### src/rtl/riscv_pkg.sv
// Shared datapath widths, ALU operation encodings and the EX-stage record used by
// the ID/EX operand stage.
package riscv_pkg;

    localparam int XLEN       = 32;
    localparam int REG_ADDR_W = 5;
    localparam int OP_W       = 4;

    localparam logic [OP_W-1:0] ALU_ADD = 4'b0000;
    localparam logic [OP_W-1:0] ALU_SUB = 4'b0001;
    localparam logic [OP_W-1:0] ALU_AND = 4'b0010;
    localparam logic [OP_W-1:0] ALU_OR  = 4'b0011;
    localparam logic [OP_W-1:0] ALU_XOR = 4'b0100;
    localparam logic [OP_W-1:0] ALU_SLL = 4'b0101;
    localparam logic [OP_W-1:0] ALU_SRL = 4'b0110;
    localparam logic [OP_W-1:0] ALU_SLT = 4'b0111;

    localparam logic [OP_W-1:0] BUBBLE_ALUOP = 4'b0000;

    typedef struct packed {
        logic                  valid;
        logic [REG_ADDR_W-1:0] rs1;
        logic [REG_ADDR_W-1:0] rs2;
        logic [REG_ADDR_W-1:0] rd;
        logic [XLEN-1:0]       rs1_data;
        logic [XLEN-1:0]       rs2_data;
        logic [XLEN-1:0]       immediate;
        logic [OP_W-1:0]       alu_op;
        logic                  alu_src;
        logic                  mem_read;
        logic                  reg_write;
    } ex_stage_t;

    // A bubble is an all-zero record; the ALU op is pinned to the bubble encoding.
    function automatic ex_stage_t bubble_stage();
        ex_stage_t s;
        s        = '0;
        s.alu_op = BUBBLE_ALUOP;
        return s;
    endfunction

endpackage

### src/rtl/id_ex_operand_stage_if.sv
// ID-side handshake and decoded-instruction bundle feeding the ID/EX register.
interface id_ex_operand_stage_if;
    import riscv_pkg::*;

    logic                  id_valid;
    logic                  id_ready;
    logic [REG_ADDR_W-1:0] id_rs1;
    logic [REG_ADDR_W-1:0] id_rs2;
    logic [REG_ADDR_W-1:0] id_rd;
    logic [XLEN-1:0]       id_rs1_data;
    logic [XLEN-1:0]       id_rs2_data;
    logic [XLEN-1:0]       id_immediate;
    logic [OP_W-1:0]       id_ALUOp;
    logic                  id_ALUSrc;
    logic                  id_mem_read;
    logic                  id_reg_write;

    modport master (
        output id_valid, id_rs1, id_rs2, id_rd, id_rs1_data, id_rs2_data,
               id_immediate, id_ALUOp, id_ALUSrc, id_mem_read, id_reg_write,
        input  id_ready
    );

    modport slave (
        input  id_valid, id_rs1, id_rs2, id_rd, id_rs1_data, id_rs2_data,
               id_immediate, id_ALUOp, id_ALUSrc, id_mem_read, id_reg_write,
        output id_ready
    );

endinterface

### src/rtl/id_ex_operand_stage_forward_mux.sv
// Three-way priority operand select (high source > low source > base data);
// register index 0 never takes a forwarded value.
module operand_forward_mux
    import riscv_pkg::*;
(
    input  logic [REG_ADDR_W-1:0] rs,
    input  logic                  hi_en,
    input  logic [REG_ADDR_W-1:0] hi_rd,
    input  logic [XLEN-1:0]       hi_data,
    input  logic                  lo_en,
    input  logic [REG_ADDR_W-1:0] lo_rd,
    input  logic [XLEN-1:0]       lo_data,
    input  logic [XLEN-1:0]       base_data,
    output logic [XLEN-1:0]       sel_data
);

    // Priority select; hi_rd/lo_rd equal to rs implies they are also non-zero here.
    always_comb begin
        sel_data = base_data;
        if (rs == {REG_ADDR_W{1'b0}}) begin
            sel_data = base_data;
        end else if (hi_en && (hi_rd == rs)) begin
            sel_data = hi_data;
        end else if (lo_en && (lo_rd == rs)) begin
            sel_data = lo_data;
        end else begin
            sel_data = base_data;
        end
    end

endmodule

### src/rtl/id_ex_operand_stage.sv
// ID/EX pipeline register with load-use stall, flush, capture-time MEM/WB bypass and
// EX-time forwarding. Defining ID_EX_PERF_CNT_EN adds stall_count/flush_count outputs.
module id_ex_operand_stage
    import riscv_pkg::*;
(
    input  logic                  clk,
    input  logic                  reset,
    id_ex_operand_stage_if.slave  id,
    input  logic                  flush,
    input  logic                  exmem_reg_write,
    input  logic [REG_ADDR_W-1:0] exmem_rd,
    input  logic [XLEN-1:0]       exmem_result,
    input  logic                  memwb_reg_write,
    input  logic [REG_ADDR_W-1:0] memwb_rd,
    input  logic [XLEN-1:0]       memwb_result,
    output logic                  ex_valid,
    output logic [XLEN-1:0]       operand_A,
    output logic [XLEN-1:0]       operand_B,
    output logic [XLEN-1:0]       immediate,
    output logic [OP_W-1:0]       ALUOp,
    output logic                  ALUSrc,
    output logic [REG_ADDR_W-1:0] ex_rd,
    output logic                  ex_reg_write,
    output logic                  ex_mem_read
`ifdef ID_EX_PERF_CNT_EN
    ,
    output logic [31:0]           stall_count,
    output logic [31:0]           flush_count
`endif
);

    ex_stage_t       ex_r;
    ex_stage_t       ex_next_s;
    logic            stall_s;
    logic [XLEN-1:0] cap_rs1_data_s;
    logic [XLEN-1:0] cap_rs2_data_s;
    logic [XLEN-1:0] fwd_a_s;
    logic [XLEN-1:0] fwd_b_s;

    // Load-use hazard: rs2 is checked even for immediate forms since stores read it.
    always_comb begin
        stall_s = ex_r.valid & ex_r.mem_read & (ex_r.rd != {REG_ADDR_W{1'b0}}) &
                  id.id_valid & ((ex_r.rd == id.id_rs1) | (ex_r.rd == id.id_rs2));
    end

    assign id.id_ready = ~stall_s;

    // Capture-time bypass covers the register file's read-before-write window.
    operand_forward_mux u_cap_rs1 (
        .rs(id.id_rs1), .hi_en(1'b0), .hi_rd({REG_ADDR_W{1'b0}}), .hi_data({XLEN{1'b0}}),
        .lo_en(memwb_reg_write), .lo_rd(memwb_rd), .lo_data(memwb_result),
        .base_data(id.id_rs1_data), .sel_data(cap_rs1_data_s)
    );

    operand_forward_mux u_cap_rs2 (
        .rs(id.id_rs2), .hi_en(1'b0), .hi_rd({REG_ADDR_W{1'b0}}), .hi_data({XLEN{1'b0}}),
        .lo_en(memwb_reg_write), .lo_rd(memwb_rd), .lo_data(memwb_result),
        .base_data(id.id_rs2_data), .sel_data(cap_rs2_data_s)
    );

    // Next EX contents: flush > stall > valid capture > idle bubble.
    always_comb begin
        ex_next_s = bubble_stage();
        if (flush) begin
            ex_next_s = bubble_stage();
        end else if (stall_s) begin
            ex_next_s = bubble_stage();
        end else if (id.id_valid) begin
            ex_next_s.valid     = 1'b1;
            ex_next_s.rs1       = id.id_rs1;
            ex_next_s.rs2       = id.id_rs2;
            ex_next_s.rd        = id.id_rd;
            ex_next_s.rs1_data  = cap_rs1_data_s;
            ex_next_s.rs2_data  = cap_rs2_data_s;
            ex_next_s.immediate = id.id_immediate;
            ex_next_s.alu_op    = id.id_ALUOp;
            ex_next_s.alu_src   = id.id_ALUSrc;
            ex_next_s.mem_read  = id.id_mem_read;
            ex_next_s.reg_write = id.id_reg_write;
        end else begin
            ex_next_s = bubble_stage();
        end
    end

    // ID/EX pipeline register.
    always_ff @(posedge clk) begin
        if (reset) begin
            ex_r <= bubble_stage();
        end else begin
            ex_r <= ex_next_s;
        end
    end

    // EX-time forwarding, EX/MEM ahead of MEM/WB, applied to A and B independently.
    operand_forward_mux u_fwd_a (
        .rs(ex_r.rs1), .hi_en(exmem_reg_write), .hi_rd(exmem_rd), .hi_data(exmem_result),
        .lo_en(memwb_reg_write), .lo_rd(memwb_rd), .lo_data(memwb_result),
        .base_data(ex_r.rs1_data), .sel_data(fwd_a_s)
    );

    operand_forward_mux u_fwd_b (
        .rs(ex_r.rs2), .hi_en(exmem_reg_write), .hi_rd(exmem_rd), .hi_data(exmem_result),
        .lo_en(memwb_reg_write), .lo_rd(memwb_rd), .lo_data(memwb_result),
        .base_data(ex_r.rs2_data), .sel_data(fwd_b_s)
    );

    // ALU-facing outputs; a bubble presents zero operands.
    always_comb begin
        if (ex_r.valid) begin
            operand_A = fwd_a_s;
            operand_B = fwd_b_s;
        end else begin
            operand_A = {XLEN{1'b0}};
            operand_B = {XLEN{1'b0}};
        end
        ex_valid     = ex_r.valid;
        immediate    = ex_r.immediate;
        ALUOp        = ex_r.alu_op;
        ALUSrc       = ex_r.alu_src;
        ex_rd        = ex_r.rd;
        ex_reg_write = ex_r.reg_write;
        ex_mem_read  = ex_r.mem_read;
    end

`ifdef ID_EX_PERF_CNT_EN
    logic [31:0] stall_count_r;
    logic [31:0] flush_count_r;

    // Free-running event counters, wrapping naturally at 2^32.
    always_ff @(posedge clk) begin
        if (reset) begin
            stall_count_r <= 32'd0;
            flush_count_r <= 32'd0;
        end else begin
            if (stall_s) begin
                stall_count_r <= stall_count_r + 32'd1;
            end else begin
                stall_count_r <= stall_count_r;
            end
            if (flush) begin
                flush_count_r <= flush_count_r + 32'd1;
            end else begin
                flush_count_r <= flush_count_r;
            end
        end
    end

    assign stall_count = stall_count_r;
    assign flush_count = flush_count_r;
`endif

endmodule

### src/flat_wrapper.sv
// flat-port wrapper written by rule: the top's interface ports become plain ports
module id_ex_operand_stage_flat import riscv_pkg::*;
  (clk, reset, flush, exmem_reg_write, exmem_rd, exmem_result, memwb_reg_write, memwb_rd, memwb_result, ex_valid, operand_A, operand_B, immediate, ALUOp, ALUSrc, ex_rd, ex_reg_write, ex_mem_read, id_id_valid, id_id_rs1, id_id_rs2, id_id_rd, id_id_rs1_data, id_id_rs2_data, id_id_immediate, id_id_ALUOp, id_id_ALUSrc, id_id_mem_read, id_id_reg_write, id_id_ready);
  id_ex_operand_stage_if id_i ();
  input  logic clk;
  input  logic reset;
  input  logic flush;
  input  logic exmem_reg_write;
  input  logic [REG_ADDR_W-1:0] exmem_rd;
  input  logic [XLEN-1:0] exmem_result;
  input  logic memwb_reg_write;
  input  logic [REG_ADDR_W-1:0] memwb_rd;
  input  logic [XLEN-1:0] memwb_result;
  output logic ex_valid;
  output logic [XLEN-1:0] operand_A;
  output logic [XLEN-1:0] operand_B;
  output logic [XLEN-1:0] immediate;
  output logic [OP_W-1:0] ALUOp;
  output logic ALUSrc;
  output logic [REG_ADDR_W-1:0] ex_rd;
  output logic ex_reg_write;
  output logic ex_mem_read;
  input wire logic [$bits(id_i.id_valid)-1:0] id_id_valid;
  input wire logic [$bits(id_i.id_rs1)-1:0] id_id_rs1;
  input wire logic [$bits(id_i.id_rs2)-1:0] id_id_rs2;
  input wire logic [$bits(id_i.id_rd)-1:0] id_id_rd;
  input wire logic [$bits(id_i.id_rs1_data)-1:0] id_id_rs1_data;
  input wire logic [$bits(id_i.id_rs2_data)-1:0] id_id_rs2_data;
  input wire logic [$bits(id_i.id_immediate)-1:0] id_id_immediate;
  input wire logic [$bits(id_i.id_ALUOp)-1:0] id_id_ALUOp;
  input wire logic [$bits(id_i.id_ALUSrc)-1:0] id_id_ALUSrc;
  input wire logic [$bits(id_i.id_mem_read)-1:0] id_id_mem_read;
  input wire logic [$bits(id_i.id_reg_write)-1:0] id_id_reg_write;
  output wire logic [$bits(id_i.id_ready)-1:0] id_id_ready;
  assign id_i.id_valid = id_id_valid;
  assign id_i.id_rs1 = id_id_rs1;
  assign id_i.id_rs2 = id_id_rs2;
  assign id_i.id_rd = id_id_rd;
  assign id_i.id_rs1_data = id_id_rs1_data;
  assign id_i.id_rs2_data = id_id_rs2_data;
  assign id_i.id_immediate = id_id_immediate;
  assign id_i.id_ALUOp = id_id_ALUOp;
  assign id_i.id_ALUSrc = id_id_ALUSrc;
  assign id_i.id_mem_read = id_id_mem_read;
  assign id_i.id_reg_write = id_id_reg_write;
  assign id_id_ready = id_i.id_ready;
  id_ex_operand_stage u_core (.clk(clk), .reset(reset), .id(id_i), .flush(flush), .exmem_reg_write(exmem_reg_write), .exmem_rd(exmem_rd), .exmem_result(exmem_result), .memwb_reg_write(memwb_reg_write), .memwb_rd(memwb_rd), .memwb_result(memwb_result), .ex_valid(ex_valid), .operand_A(operand_A), .operand_B(operand_B), .immediate(immediate), .ALUOp(ALUOp), .ALUSrc(ALUSrc), .ex_rd(ex_rd), .ex_reg_write(ex_reg_write), .ex_mem_read(ex_mem_read));
endmodule
### config.mk
export PLATFORM = asap7
export DESIGN_NAME = id_ex_operand_stage_flat
export DESIGN_NICKNAME = d
export VERILOG_FILES = /design/src/rtl/riscv_pkg.sv /design/src/rtl/id_ex_operand_stage_if.sv /design/src/rtl/id_ex_operand_stage_forward_mux.sv /design/src/rtl/id_ex_operand_stage.sv /design/src/flat_wrapper.sv
export SDC_FILE = /design/constraint.sdc
export NUM_CORES = 1
export LEC_CHECK = 0
export BUFFER_PORTS_ARGS = -buffer_cell BUFx2_ASAP7_75t_R
export CAP_MARGIN = 10
export CORE_UTILIZATION = 44
export CORNER = BC
export DETAILED_ROUTE_END_ITERATION = 10
export PLACE_DENSITY = 0.72
export RECOVER_POWER = 100
export SLEW_MARGIN = 20
export SYNTH_ARGS = -nofsm -noshare
export SYNTH_HDL_FRONTEND = slang
export SYNTH_SLANG_ARGS = --single-unit
### constraint.sdc
# times in ps, capacitances in fF
create_clock -name clk -period 270 [get_ports clk]
set_input_delay 54 -clock clk [delete_from_list [all_inputs] [get_ports clk]]
set_output_delay 54 -clock clk [all_outputs]
set_load 1 [all_outputs]
### asap7_excerpts/config.mk
# Some lines of asap7/config.mk
# The design's config.mk overrides what is set with ?=.
export DONT_USE_CELLS          = *x1p*_ASAP7* *xp*_ASAP7*
export DONT_USE_CELLS          += SDF* ICG*
export PLACE_DENSITY ?= 0.60
export MIN_ROUTING_LAYER       ?= M2
export MIN_CLK_ROUTING_LAYER   ?= M4
export MAX_ROUTING_LAYER       ?= M7
### asap7_excerpts/tech.lef
# Some lines of asap7/lef/asap7_tech_1x_201209.lef
LAYER M1
  TYPE ROUTING ;
  DIRECTION VERTICAL ;
  PITCH 0.036 ;
  WIDTH 0.018 ;
END M1
LAYER M2
  TYPE ROUTING ;
  DIRECTION HORIZONTAL ;
  WIDTH 0.018 ;
  PITCH 0.045 0.036 ;
END M2
LAYER M3
  TYPE ROUTING ;
  DIRECTION VERTICAL ;
  PITCH 0.036 ;
  WIDTH 0.018 ;
END M3
LAYER M4
  TYPE ROUTING ;
  DIRECTION HORIZONTAL ;
  PITCH 0.048 ;
  WIDTH 0.024 ;
END M4
LAYER M5
  TYPE ROUTING ;
  DIRECTION VERTICAL ;
  PITCH 0.048 ;
  WIDTH 0.024 ;
END M5
LAYER M6
  TYPE ROUTING ;
  DIRECTION HORIZONTAL ;
  PITCH 0.064 ;
  WIDTH 0.032 ;
END M6
LAYER M7
  TYPE ROUTING ;
  DIRECTION VERTICAL ;
  PITCH 0.064 ;
  WIDTH 0.032 ;
  TYPE ROUTING ;
  DIRECTION VERTICAL ;
END M7
# Some lines of asap7/lef/asap7sc7p5t_28_R_1x_220121a.lef
SITE asap7sc7p5t
  CLASS CORE ;
  SIZE 0.054 BY 0.270 ;
END asap7sc7p5t
### asap7_excerpts/setRC.tcl
# Some lines of asap7/setRC.tcl
# kohm/um and fF/um, for estimates until the routed wires are extracted.
set_layer_rc -layer M2 -resistance 4.62311E-02 -capacitance 1.84542E-01
set_layer_rc -layer M3 -resistance 3.63251E-02 -capacitance 1.53955E-01
set_layer_rc -layer M4 -resistance 2.03083E-02 -capacitance 1.89434E-01
set_layer_rc -layer M5 -resistance 1.93005E-02 -capacitance 1.71593E-01
set_layer_rc -layer M6 -resistance 1.18619E-02 -capacitance 1.76146E-01
set_layer_rc -layer M7 -resistance 1.25311E-02 -capacitance 1.47030E-01
set_wire_rc -signal -resistance 3.23151E-02 -capacitance 1.73323E-01
set_wire_rc -clock -resistance 5.13971E-02 -capacitance 1.44549E-01
### asap7_excerpts/cells.lib
/* Excerpt of the cell library that the flow read, with its values unchanged. It holds, for a
   selection of cell families, the type with the most total area after synthesis of the first run.
   Some cells of the worst setup path after layout of the first run are included. Delay tables are
   given for some arcs of that path, cut to the rows and columns near its slews and loads. All files
   have the units and conditions of the first. Everything else is left out. */
/* asap7/lib/NLDM/asap7sc7p5t_INVBUF_RVT_FF_nldm_220122.lib.gz */
library (asap7sc7p5t_INVBUF_RVT_FF_nldm_211120) {
  delay_model : table_lookup;
  capacitive_load_unit (1,ff);
  leakage_power_unit : "1pW";
  time_unit : "1ps";
  voltage_unit : "1V";
  nom_temperature : 0;
  nom_voltage : 0.77;
  operating_conditions (PVT_0P77V_0C) {
    process : 1;
    temperature : 0;
    voltage : 0.77;
  }
  lu_table_template (delay_template_7x7_x1) {
    variable_1 : input_net_transition;
    variable_2 : total_output_net_capacitance;
  }
  cell (BUFx2_ASAP7_75t_R) {
    area : 0.0729;
    leakage_power () {
      value : 86.9786;
    }
    pin (Y) {
      direction : output;
      function : "A";
      max_capacitance : 92.16;
      timing () {
        related_pin : "A";
        timing_sense : positive_unate;
        timing_type : combinational;
        cell_fall (delay_template_7x7_x1) {
          index_1 ("5, 10, 20");
          index_2 ("1.44, 2.88, 5.76");
          values ( \
            "13.3951, 15.6055, 19.421", \
            "15.033, 17.2451, 21.0313", \
            "18.1586, 20.3794, 24.1683" \
          );
        }
      }
    }
    pin (A) {
      direction : input;
      capacitance : 0.577042;
    }
  }
}
/* asap7/lib/NLDM/asap7sc7p5t_SIMPLE_RVT_FF_nldm_211120.lib.gz */
library (asap7sc7p5t_SIMPLE_RVT_FF_nldm_250407) {
  lu_table_template (delay_template_7x7) {
    variable_1 : input_net_transition;
    variable_2 : total_output_net_capacitance;
  }
  cell (AND2x2_ASAP7_75t_R) {
    area : 0.08748;
    cell_leakage_power : 91.3895;
    leakage_power () {
      value : 91.3895;
    }
    pin (Y) {
      direction : output;
      function : "(A * B)";
      max_capacitance : 92.16;
    }
    pin (A) {
      direction : input;
      capacitance : 0.565527;
    }
    pin (B) {
      direction : input;
      capacitance : 0.577011;
    }
  }
  cell (AND5x2_ASAP7_75t_R) {
    area : 0.2916;
    pin (Y) {
      direction : output;
      function : "(A * B * C * D * E)";
      max_capacitance : 368.64;
      timing () {
        related_pin : "E";
        timing_sense : positive_unate;
        timing_type : combinational;
        cell_rise (delay_template_7x7) {
          index_1 ("5, 10");
          index_2 ("5.76, 11.52");
          values ( \
            "35.9003, 44.987", \
            "36.7176, 45.8078" \
          );
        }
      }
    }
    pin (A) {
      direction : input;
      capacitance : 1.08663;
    }
    pin (B) {
      direction : input;
      capacitance : 1.0386;
    }
    pin (C) {
      direction : input;
      capacitance : 1.07039;
    }
    pin (D) {
      direction : input;
      capacitance : 1.03709;
    }
    pin (E) {
      direction : input;
      capacitance : 1.02537;
    }
  }
  cell (NAND2x2_ASAP7_75t_R) {
    area : 0.1458;
    pin (Y) {
      direction : output;
      function : "(!A) + (!B)";
      max_capacitance : 92.16;
      timing () {
        related_pin : "B";
        timing_sense : negative_unate;
        timing_type : combinational;
        cell_fall (delay_template_7x7) {
          index_1 ("5, 10");
          index_2 ("2.88, 5.76, 11.52");
          values ( \
            "6.74077, 9.7204, 15.5943", \
            "8.18775, 11.2237, 17.1119" \
          );
        }
      }
    }
    pin (A) {
      direction : input;
      capacitance : 2.09909;
    }
    pin (B) {
      direction : input;
      capacitance : 2.22176;
    }
  }
  cell (OR3x1_ASAP7_75t_R) {
    area : 0.08748;
    pin (Y) {
      direction : output;
      function : "(A) + (B) + (C)";
      max_capacitance : 46.08;
      timing () {
        related_pin : "B";
        timing_sense : positive_unate;
        timing_type : combinational;
        cell_fall (delay_template_7x7) {
          index_1 ("10, 20, 40");
          index_2 ("0.72, 1.44");
          values ( \
            "20.2748, 22.8326", \
            "22.4748, 25.0305", \
            "25.9875, 28.6273" \
          );
        }
      }
    }
    pin (A) {
      direction : input;
      capacitance : 0.653695;
    }
    pin (B) {
      direction : input;
      capacitance : 0.613187;
    }
    pin (C) {
      direction : input;
      capacitance : 0.646268;
    }
  }
  cell (XOR2x2_ASAP7_75t_R) {
    area : 0.16038;
    pin (Y) {
      direction : output;
      function : "(A * !B) + (!A * B)";
      max_capacitance : 92.16;
      timing () {
        related_pin : "A";
        timing_sense : non_unate;
        timing_type : combinational;
        cell_rise (delay_template_7x7) {
          index_1 ("10, 20, 40");
          index_2 ("1.44, 2.88");
          values ( \
            "24.9618, 27.5928", \
            "27.5547, 30.1879", \
            "31.3886, 34.001" \
          );
        }
      }
    }
    pin (A) {
      direction : input;
      capacitance : 0.995826;
    }
    pin (B) {
      direction : input;
      capacitance : 1.08174;
    }
  }
}
/* asap7/lib/NLDM/asap7sc7p5t_SEQ_RVT_FF_nldm_220123.lib */
library (asap7sc7p5t_SEQ_RVT_FF_nldm_220123) {
  lu_table_template (delay_template_7x7) {
    variable_1 : input_net_transition;
    variable_2 : total_output_net_capacitance;
  }
  cell (DFFHQNx1_ASAP7_75t_R) {
    area : 0.2916;
    leakage_power () {
      value : 150.698;
    }
    pin (QN) {
      direction : output;
      function : "IQN";
      max_capacitance : 46.08;
      timing () {
        related_pin : "CLK";
        timing_sense : non_unate;
        timing_type : rising_edge;
        cell_rise (delay_template_7x7) {
          index_1 ("10, 20, 40");
          index_2 ("2.88, 5.76");
          values ( \
            "44.0722, 53.2093", \
            "46.6707, 55.7888", \
            "50.3807, 59.4977" \
          );
        }
      }
    }
    pin (CLK) {
      direction : input;
      capacitance : 0.52201;
    }
    pin (D) {
      direction : input;
      capacitance : 0.62135;
    }
    ff (IQN,IQNN) {
      clocked_on : "CLK";
      next_state : "!D";
    }
  }
}
The excerpt's cells in the synthesized netlist of the first run.
Instances and area: DFFHQNx1 (count 119, area 34.700 µm²); AND2x2 (count 125, area 10.935 µm²); BUFx2 (count 100, area 7.290 µm²); OR3x1 (count 30, area 2.624 µm²); XOR2x2 (count 7, area 1.123 µm²); AND5x2 (count 1, area 0.292 µm²); other types (24) (count 525, area 54.340 µm²); total (count 907, area 111.304 µm²).

Slew, load and delay along the final worst setup path of the first run. Extracted parasitics: loads include the wires, and delays are computed at the effective capacitance, not at the whole load.

Path kind: register to output. Launch clock arrival: 62.7 ps.

Arc by arc: DFFHQNx1 (arc CLK->QN, edges rise->rise, input wire delay 0.0 ps, input slew 12.7 ps, load capacitance 3.31 fF, arc delay 46.0 ps); XOR2x2 (arc A->Y, edges rise->rise, input wire delay 0.4 ps, input slew 28.8 ps, load capacitance 1.12 fF, arc delay 28.6 ps); AND5x2 (arc E->Y, edges rise->rise, input wire delay 0.1 ps, input slew 8.1 ps, load capacitance 3.09 fF, arc delay 32.1 ps); BUFx3 (arc A->Y, edges rise->rise, input wire delay 0.2 ps, input slew 16.8 ps, load capacitance 2.24 fF, arc delay 15.8 ps); NAND2x2 (arc B->Y, edges rise->fall, input wire delay 0.1 ps, input slew 8.1 ps, load capacitance 6.93 fF, arc delay 11.6 ps); BUFx6f (arc A->Y, edges fall->fall, input wire delay 0.3 ps, input slew 20.5 ps, load capacitance 8.71 fF, arc delay 18.8 ps); OR3x1 (arc B->Y, edges fall->fall, input wire delay 2.3 ps, input slew 13.9 ps, load capacitance 0.68 fF, arc delay 21.0 ps); AND5x1 (arc D->Y, edges fall->fall, input wire delay 0.1 ps, input slew 8.5 ps, load capacitance 1.13 fF, arc delay 18.6 ps); BUFx2 (arc A->Y, edges fall->fall, input wire delay 0.1 ps, input slew 8.8 ps, load capacitance 1.30 fF, arc delay 14.4 ps).

Arrival time: 273.2 ps. Data required time: 216.0 ps. Path slack: -57.2 ps.

==> results of run 1 <==
cell usage in the layout (no fill, tap or decap), types with 7 or more instances in the layout:
| cell type | synthesis | layout |
|---|---|---|
| AOI221x1 | 32 | 32 |
| BUFx3 | 17 | 111 |
| NOR2x1 | 41 | 40 |
| XNOR2x2 | 19 | 19 |
| OR3x1 | 30 | 30 |
| XOR2x2 | 7 | 7 |
| AND2x2 | 125 | 124 |
| BUFx6f | 7 | 38 |
| AO221x1 | 32 | 32 |
| AOI21x1 | 33 | 33 |
| DFFHQNx1 | 119 | 115 |
| NAND2x1 | 72 | 71 |
| INVx1 | 47 | 47 |
| BUFx2 | 100 | 277 |
| AND3x1 | 65 | 65 |
| AND5x1 | 37 | 33 |
| OR4x1 | 37 | 37 |
| BUFx10 | 0 | 16 |
| AO21x1 | 67 | 67 |
cell usage after synthesis:
cell / instances
AND2x2: 125
AND3x1: 65
AND4x1: 2
AND5x1: 37
AND5x2: 1
AO21x1: 67
AO21x2: 1
AO221x1: 32
AOI21x1: 33
AOI221x1: 32
AOI22x1: 3
BUFx2: 100
BUFx3: 17
BUFx4: 1
BUFx4f: 1
BUFx6f: 7
DFFHQNx1: 119
INVx1: 47
NAND2x1: 72
NOR2x1: 41
OA211x2: 2
OA21x2: 3
OAI22x1: 1
OR2x2: 2
OR3x1: 30
OR3x2: 1
OR4x1: 37
OR5x1: 2
XNOR2x2: 19
XOR2x2: 7
cell type report:
cell class | count | area [um2] | share of cell area [%]
multi-input cells | 615 | 65.4 | 44.0
clock inverters | 12 | 2.26 | 1.52
clock buffers | 20 | 4.68 | 3.15
well taps | 116 | 3.38 | 2.28
repair buffers | 429 | 36.1 | 24.3
flip-flops and latches | 119 | 34.8 | 23.4
inverters | 47 | 2.06 | 1.38
kinds of logic (layout without fill, tap and decap cells):
family / Yosys count / in the layout / synth area share [%]
AND/OR/NAND/NOR: 415 / 415 / 34.3
AO/OA/AOI/OAI: 174 / 174 / 19.9
buffers and inverters: 173 / 508 / 10.8
flip-flops: 119 / 119 / 31.2
XOR/XNOR: 26 / 26 / 3.75
worst max-delay path by stage:
| stage | from | end | slack [ps] | cells past startpoint |
|---|---|---|---|---|
| after floorplan | memwb_rd[4] | operand_B[10] | 10 | 7 |
| after global placement | memwb_rd[4] | operand_B[25] | -12 | 8 |
| after detailed placement | memwb_rd[4] | operand_B[17] | -15 | 8 |
| after CTS | u_core.ex_r[113] | operand_A[17] | -55 | 8 |
| after global routing | u_core.ex_r[112] | operand_B[3] | -64 | 8 |
| final | u_core.ex_r[112] | operand_B[3] | -57 | 8 |
layer usage:
metal	track usage [%]	up-vias	share of wire, %
M6	0	0	0
M5	4.34	0	5.9
M4	5.41	174	15
M2	26.3	5190	33
M1	-	3805	-
M3	23.2	893	46
M7	0	-	0
where the power goes:
part,internal [mW],total [mW],switching (mW)
combinational,0.190,0.376,0.185
clock,0.539,0.905,0.366
sequential,0.686,0.699,0.0124
registers in the layout, summed over array words and instances, names as in the netlist:
register             cells
u_core.ALUSrc            1
u_core.ex_rd             5
u_core.immediate        32
u_core.ex_reg_write      1
u_core.ex_mem_read       1
u_core.ALUOp             4
u_core.ex_r             74
u_core.ex_valid          1
metrics by stage:
stage	cells	TNS [ps]	hold slack (ps)	total power [mW]	util [%]
3_3_place_gp	1271	-611	68.8	1.07	54.2
2_1_floorplan	907	0	56.9	0.941	-
3_5_place_dp	1271	-670	69.0	1.07	54.2
6_report	1358	-3407	1.36	1.98	59.8
5_1_grt	1358	-3844	0.0677	2.02	59.8
4_1_cts	1337	-3355	0.0350	1.98	59.1
timing repair:
action	4_1_cts	5_1_grt
pin swaps	28	10
setup buffers	14	3
endpoints found under the hold margin	9	17
resized for setup	104	8
gates cloned	11	1
endpoints found under the setup margin	64	64
hold buffers	9	17
critical path: stages (launching register included):
cell and delay [ps]:
DFFHQNx1 46, XOR2x2 29, AND5x2 32, BUFx3 16, NAND2x2 12, BUFx6f 19, OR3x1 21, AND5x1 19
BUFx2 14
==> impl_metrics.tcl, run 1 <==
set metrics [dict create \
    dieArea_um2 321 \
    postRouteAntennaNets 0 \
    powerDensity_nw_per_um2 13300 \
    synth_warnings 1 \
    cts_tree "done" \
    synth_top_area_share_pct 31.2 \
    worst_clock_skew_ps 6.57 \
    ir_worst_vdd_mv 6.11 \
    drt_pass1_iterations 6 \
    min_path_cells 2 \
    final_nets 1427 \
    fin_crit_ps 327 \
    io_pins 308 \
    clkTransAtPathRegs_ps 13 \
    crit_fanout 8 \
    fmax_mhz 3060 \
    tightest_slew_ps 99.1 \
    dp_hpwl_mm 2.41 \
    place.gp.congestion 0.570 \
    setup_viol 64 \
    synth.net_count 1105 \
    insertion_delay_ps 65 \
    rr_worst_depth 6 \
    numCtsBuffers 17 \
    slew_violations 0 \
    fin_ws_ps -57.2 \
    cts_buffer_depth 2 \
    critPathCaptureType "output port" \
    postSynthAreaPerCell_um2 0.123 \
    fin_crit_sh_pct 121 \
    portBuffers 307 \
    ys_seq_area_share_pct 31.2 \
    hold_viol 0 \
    synth_area_um2 111 \
    cts_root_buf "BUFx4" \
    r2r-start "u_core.ex_rd[0]" \
    synth.largest_area_cell "DFFHQNx1" \
    drt_iter0_drc 276 \
    grt_pass1_vias 9187 \
    drc_errors 0 \
    cp.arrival_ps 273 \
    fillers 1333 \
    syn_inst 907 \
    relSlewSlack_pct 69.0 \
    status "finished, violations left" \
    row_count 58 \
    dpl_cell_area_um2 135 \
    m4_length_um 489 \
    wirelength_m2_mm 1.12 \
    coreArea_um2 249 \
    htree_levels 4 \
    die_y_um 17.9 \
    violations "setup timing" \
    start_util_pct 44.8 \
    clock_sinks 119 \
    required_ps 216 \
    leakage_nw 98.8 \
    reg2reg_slack_ps 9 \
    hold_path_end "u_core.ALUOp[1]" \
    grt_overflow 0 \
    ys_types 30 \
    grt_max_degree 34 \
    vias_per_cell 7.41 \
    final_area_um2 149 \
    n_antenna_cell 0 \
    synth_area_leaders "DFFHQNx1 (31%), AND2x2 (9.8%), BUFx2 (6.5%)" \
    die_w_um 17.9 \
    track_usage_pct 12.1 \
    wl_m3_mm 1.54 \
    via_count 10062 \
    grt_first_pass_wirelength_mm 4.86 \
    wl_mm 3.34 \
    syn2layout_area_growth_pct 33.5 \
    maxCapViolCount 0 \
    post-place-ws_ps -14.7 \
    crit_type "reg -> out" \
    hold_path_class "in -> reg" \
    min_from "id_id_ALUOp[1]" \
    post_drt_wl_per_cell_um 2.46 \
    synth_seq_cells 119 \
    layout-drive-gt1-share_pct 50.9 \
    worst_setup_path_start_kind "register" \
    r2r_end "u_core.ex_r[54]" \
    rsz0062_at_grt "yes" \
]
Power figures use the tool's default switching activity.
==> inputs of run 2 (changes only) <==
--- a/config.mk
+++ b/config.mk
@@ -9,10 +9,14 @@
 export CAP_MARGIN = 10
 export CORE_UTILIZATION = 44
 export CORNER = BC
+export CTS_BUF_LIST = BUFx4_ASAP7_75t_R BUFx8_ASAP7_75t_R
 export DETAILED_ROUTE_END_ITERATION = 10
-export PLACE_DENSITY = 0.72
+export GPL_ROUTABILITY_DRIVEN = 0
+export PLACE_DENSITY = 0.7
 export RECOVER_POWER = 100
 export SLEW_MARGIN = 20
 export SYNTH_ARGS = -nofsm -noshare
 export SYNTH_HDL_FRONTEND = slang
+export SYNTH_HIERARCHICAL = 1
+export SYNTH_MINIMUM_KEEP_SIZE = 0
 export SYNTH_SLANG_ARGS = --single-unit
==> run 2 against run 1 <==
The flow still finishes with violations (setup timing). Highest routed layer is now M6. Clock skew down 3.0 ps. Sequential share of layout area down 3.6 points. Largest power group is now registers. Non-clock buffer count down 27.
==> impl_metrics.tcl, run 2 <==
set metrics [dict create \
    status "finished, violations left" \
    violations "setup timing" \
    setup_viol 64 \
    fmax_mhz 2890 \
    cts_buffer_depth 2 \
    die_y_um 20.2 \
    tightest_slew_ps 232 \
    synth_top_area_share_pct 23.8 \
    p_int_mw 1.21 \
    synth_area_leaders "DFFHQNx1 (24%), OA31x2 (19%), OA22x2 (13%)" \
    dp_cells 1502 \
    synth.largest_area_cell "DFFHQNx1" \
    yosysMostFrequentCell "INVx1" \
    p_sw_share_pct 30.6 \
    m4_usage_pct 6.11 \
    via_count 11799 \
    ir_worst_vdd_mv 4.58 \
    register_area_um2 34.7 \
    fillers 1694 \
    postSynthAreaPerCell_um2 0.136 \
    fin_ws_ps -75.8 \
    slew_violations 0 \
    regMostFlops "u_core/ex_r" \
    post_drt_wl_per_cell_um 2.70 \
    syn_inst 1078 \
    worst_clock_skew_ps 3.62 \
    p_sw_mw 0.531 \
    clock_sinks 119 \
    clkTransAtPathRegs_ps 14 \
    worst_setup_path_start_kind "register" \
    critical_path.max_stage_delay_ps 39 \
    synth_seq_cells 119 \
    grt_first_pass_wirelength_mm 6.05 \
    hold_path_class "in -> reg" \
    dp_hpwl_mm 2.98 \
    postRouteAntennaNets 0 \
    grt_overflow 0 \
    grt_pass1_vias 11164 \
    top_usage_layer "M2" \
    maxCapViolCount 0 \
    io_pins 308 \
    layout_common_cells "BUFx2 (297), OA31x2 (128), OA22x2 (128)" \
    final_nets 1605 \
    grt_util_m2_pct 24.3 \
    n_antenna_cell 0 \
    drt_pass1_iterations 4 \
    crit_fanout 21 \
    start_util_pct 44.5 \
    hold_viol 0 \
    critPathCaptureType "output port" \
    p_seq_share_pct 39.9 \
    leakage_nw 118 \
    use_m3_pct 23.8 \
    largest_register_ffs 74 \
    drc_errors 0 \
    synth_fa_ha_area_share_pct 0 \
    layout_commonest_cell "BUFx2" \
    synthArstFlopShare_pct 0 \
    final_cells 1553 \
    dieArea_um2 409 \
    finalSetupTns_ps -4579 \
    synth-simple-area-share_pct 23.6 \
    synth_xor_area_share_pct 4.25 \
    layout-drive-gt1-share_pct 64.5 \
    row_count 67 \
    relSlewSlack_pct 27.6 \
    cts_root_buf "BUFx4" \
    pwr-share-clk_pct 36.4 \
    powerDensity_nw_per_um2 9890 \
    synthFlopType "DFFHQNx1" \
    vias_per_cell 7.60 \
    portBuffers 307 \
    power_mw 1.74 \
    wl_mm 4.20 \
    insertion_delay_ps 59 \
    multi_input_area_um2 89.8 \
    drt_iter0_drc 254 \
    coreArea_um2 328 \
    synth_area_um2 146 \
    synth_commonest_cells "INVx1 (132), OA22x2 (128), OA31x2 (128), OR3x1 (120), DFFHQNx1 (119)" \
    rsz0062_at_grt "yes" \
    crit_top_cell "BUFx6f" \
    cp_cell_sequence "INVx2 -> XOR2x1 -> OR4x1 -> BUFx6f -> OR2x2 -> AOI21x1 -> BUFx6f -> OA22x2 -> AND2x2 -> BUFx2" \
    cts_tree "done" \
    required_ps 216 \
    fin_crit_sh_pct 128 \
    post-place-ws_ps -37.2 \
    p_comb_share_pct 23.6 \
    die_w_um 20.2 \
    cp.arrival_ps 292 \
    synth_comb_area_leader "compound AO/OA/AOI/OAI gates" \
    track_usage_pct 11.9 \
    htree_levels 4 \
    syn2layout_area_growth_pct 20.3 \
    numCtsBuffers 17 \
    synth_compound_area_share_pct 33.5 \
    worst_path_max_delay_cell "DFFHQNx1" \
    synth_warnings 37 \
    ys_types 30 \
    fin_crit_ps 346 \
    crit_type "reg -> out" \
    grt_max_degree 120 \
    ys_seq_area_share_pct 23.8 \
]
## run 2: cell count changes after synthesis, sizes merged, moves of 32 or more
cell and delta:
AND5 -37, AND3 -64, AO21 -67, AOI221 -32, OA31 +128, AND2 -61
OA22 +128, AO221 -32, BUF +41, NAND2 -64, OR3 +97, NOR2 -32
AND4 +116, INV +85
## run 2: repair_timing
| item | in CTS | in global routing |
|---|---|---|
| setup buffers | 1 | 2 |
| endpoints found under the setup margin | 65 | 64 |
| hold endpoints to repair | 0 | 15 |
| resized for setup | 33 | 26 |
| pin swaps | 7 | 5 |
| gates cloned | 0 | 2 |
| hold buffers | 0 | 15 |
## run 2: worst paths after layout
kind	startpoint	to	slack (ps)	cells after the start
max reg2reg	u_core/ex_rd[0]	u_core/ex_r[51]	10	6
max	u_core/ex_r[110]	operand_B[15]	-76	10
min reg2reg	u_core/ex_mem_read	u_core/ex_r[117]	152	5
min	id_id_immediate[8]	u_core/immediate[8]	4	2
## run 2: cells by family after synthesis
| logic type | count (synthesis) |
|---|---|
| and+or+nand+nor | 348 |
| buffers and inverters | 299 |
| AOI/OAI and AO/OA | 273 |
| DFF | 119 |
| xor gates and xnor gates | 38 |
| other | 1 |
## run 2: area by class of cell
type,instances,share of cell area [%]
tie,76,1.89
tap,134,2.22
inverter,132,3.34
timing repair buffer,402,19.4
sequential,119,19.7
clock buffer,17,1.65
multi-input combinational,659,51.1
clock inverter,14,0.722
## run 2: power by group through the flow
stage	Combinational (mW)	Clock, mW	Sequential, mW
floorplan	0.272	0	0.714
global route	0.424	0.658	0.694
finish	0.411	0.634	0.694
global placement	0.394	0	0.715
CTS	0.398	0.638	0.694
detailed placement	0.395	0	0.715
## run 2: stage by stage
step	area, um2	hold slack (ps)	util [%]
3_5_place_dp	169	66.3	51.6
5_1_grt	176	-0.205	53.6
4_1_cts	174	1.04	53.1
3_3_place_gp	169	66.2	51.6
6_report	176	4.29	53.6
2_1_floorplan	149	54.1	-
## run 2: critical path: cells and delay by family, from the launching register on
| family | cells | cell delay, ps |
|---|---|---|
| flops | 1 | 39 |
| simple gates | 3 | 63 |
| buf+inv | 4 | 60 |
| xor+xnor | 1 | 18 |
| compound gates | 2 | 37 |
## run 2: per-layer routing
metal | vias up | wire length (um) | share of wire (%)
M1 | 4458 | - | -
M2 | 6244 | 1480 | 35
M3 | 889 | 1970 | 47
M4 | 206 | 541 | 13
M5 | 2 | 210 | 5.0
M6 | 0 | 1 | 0.024
M7 | - | 0 | 0
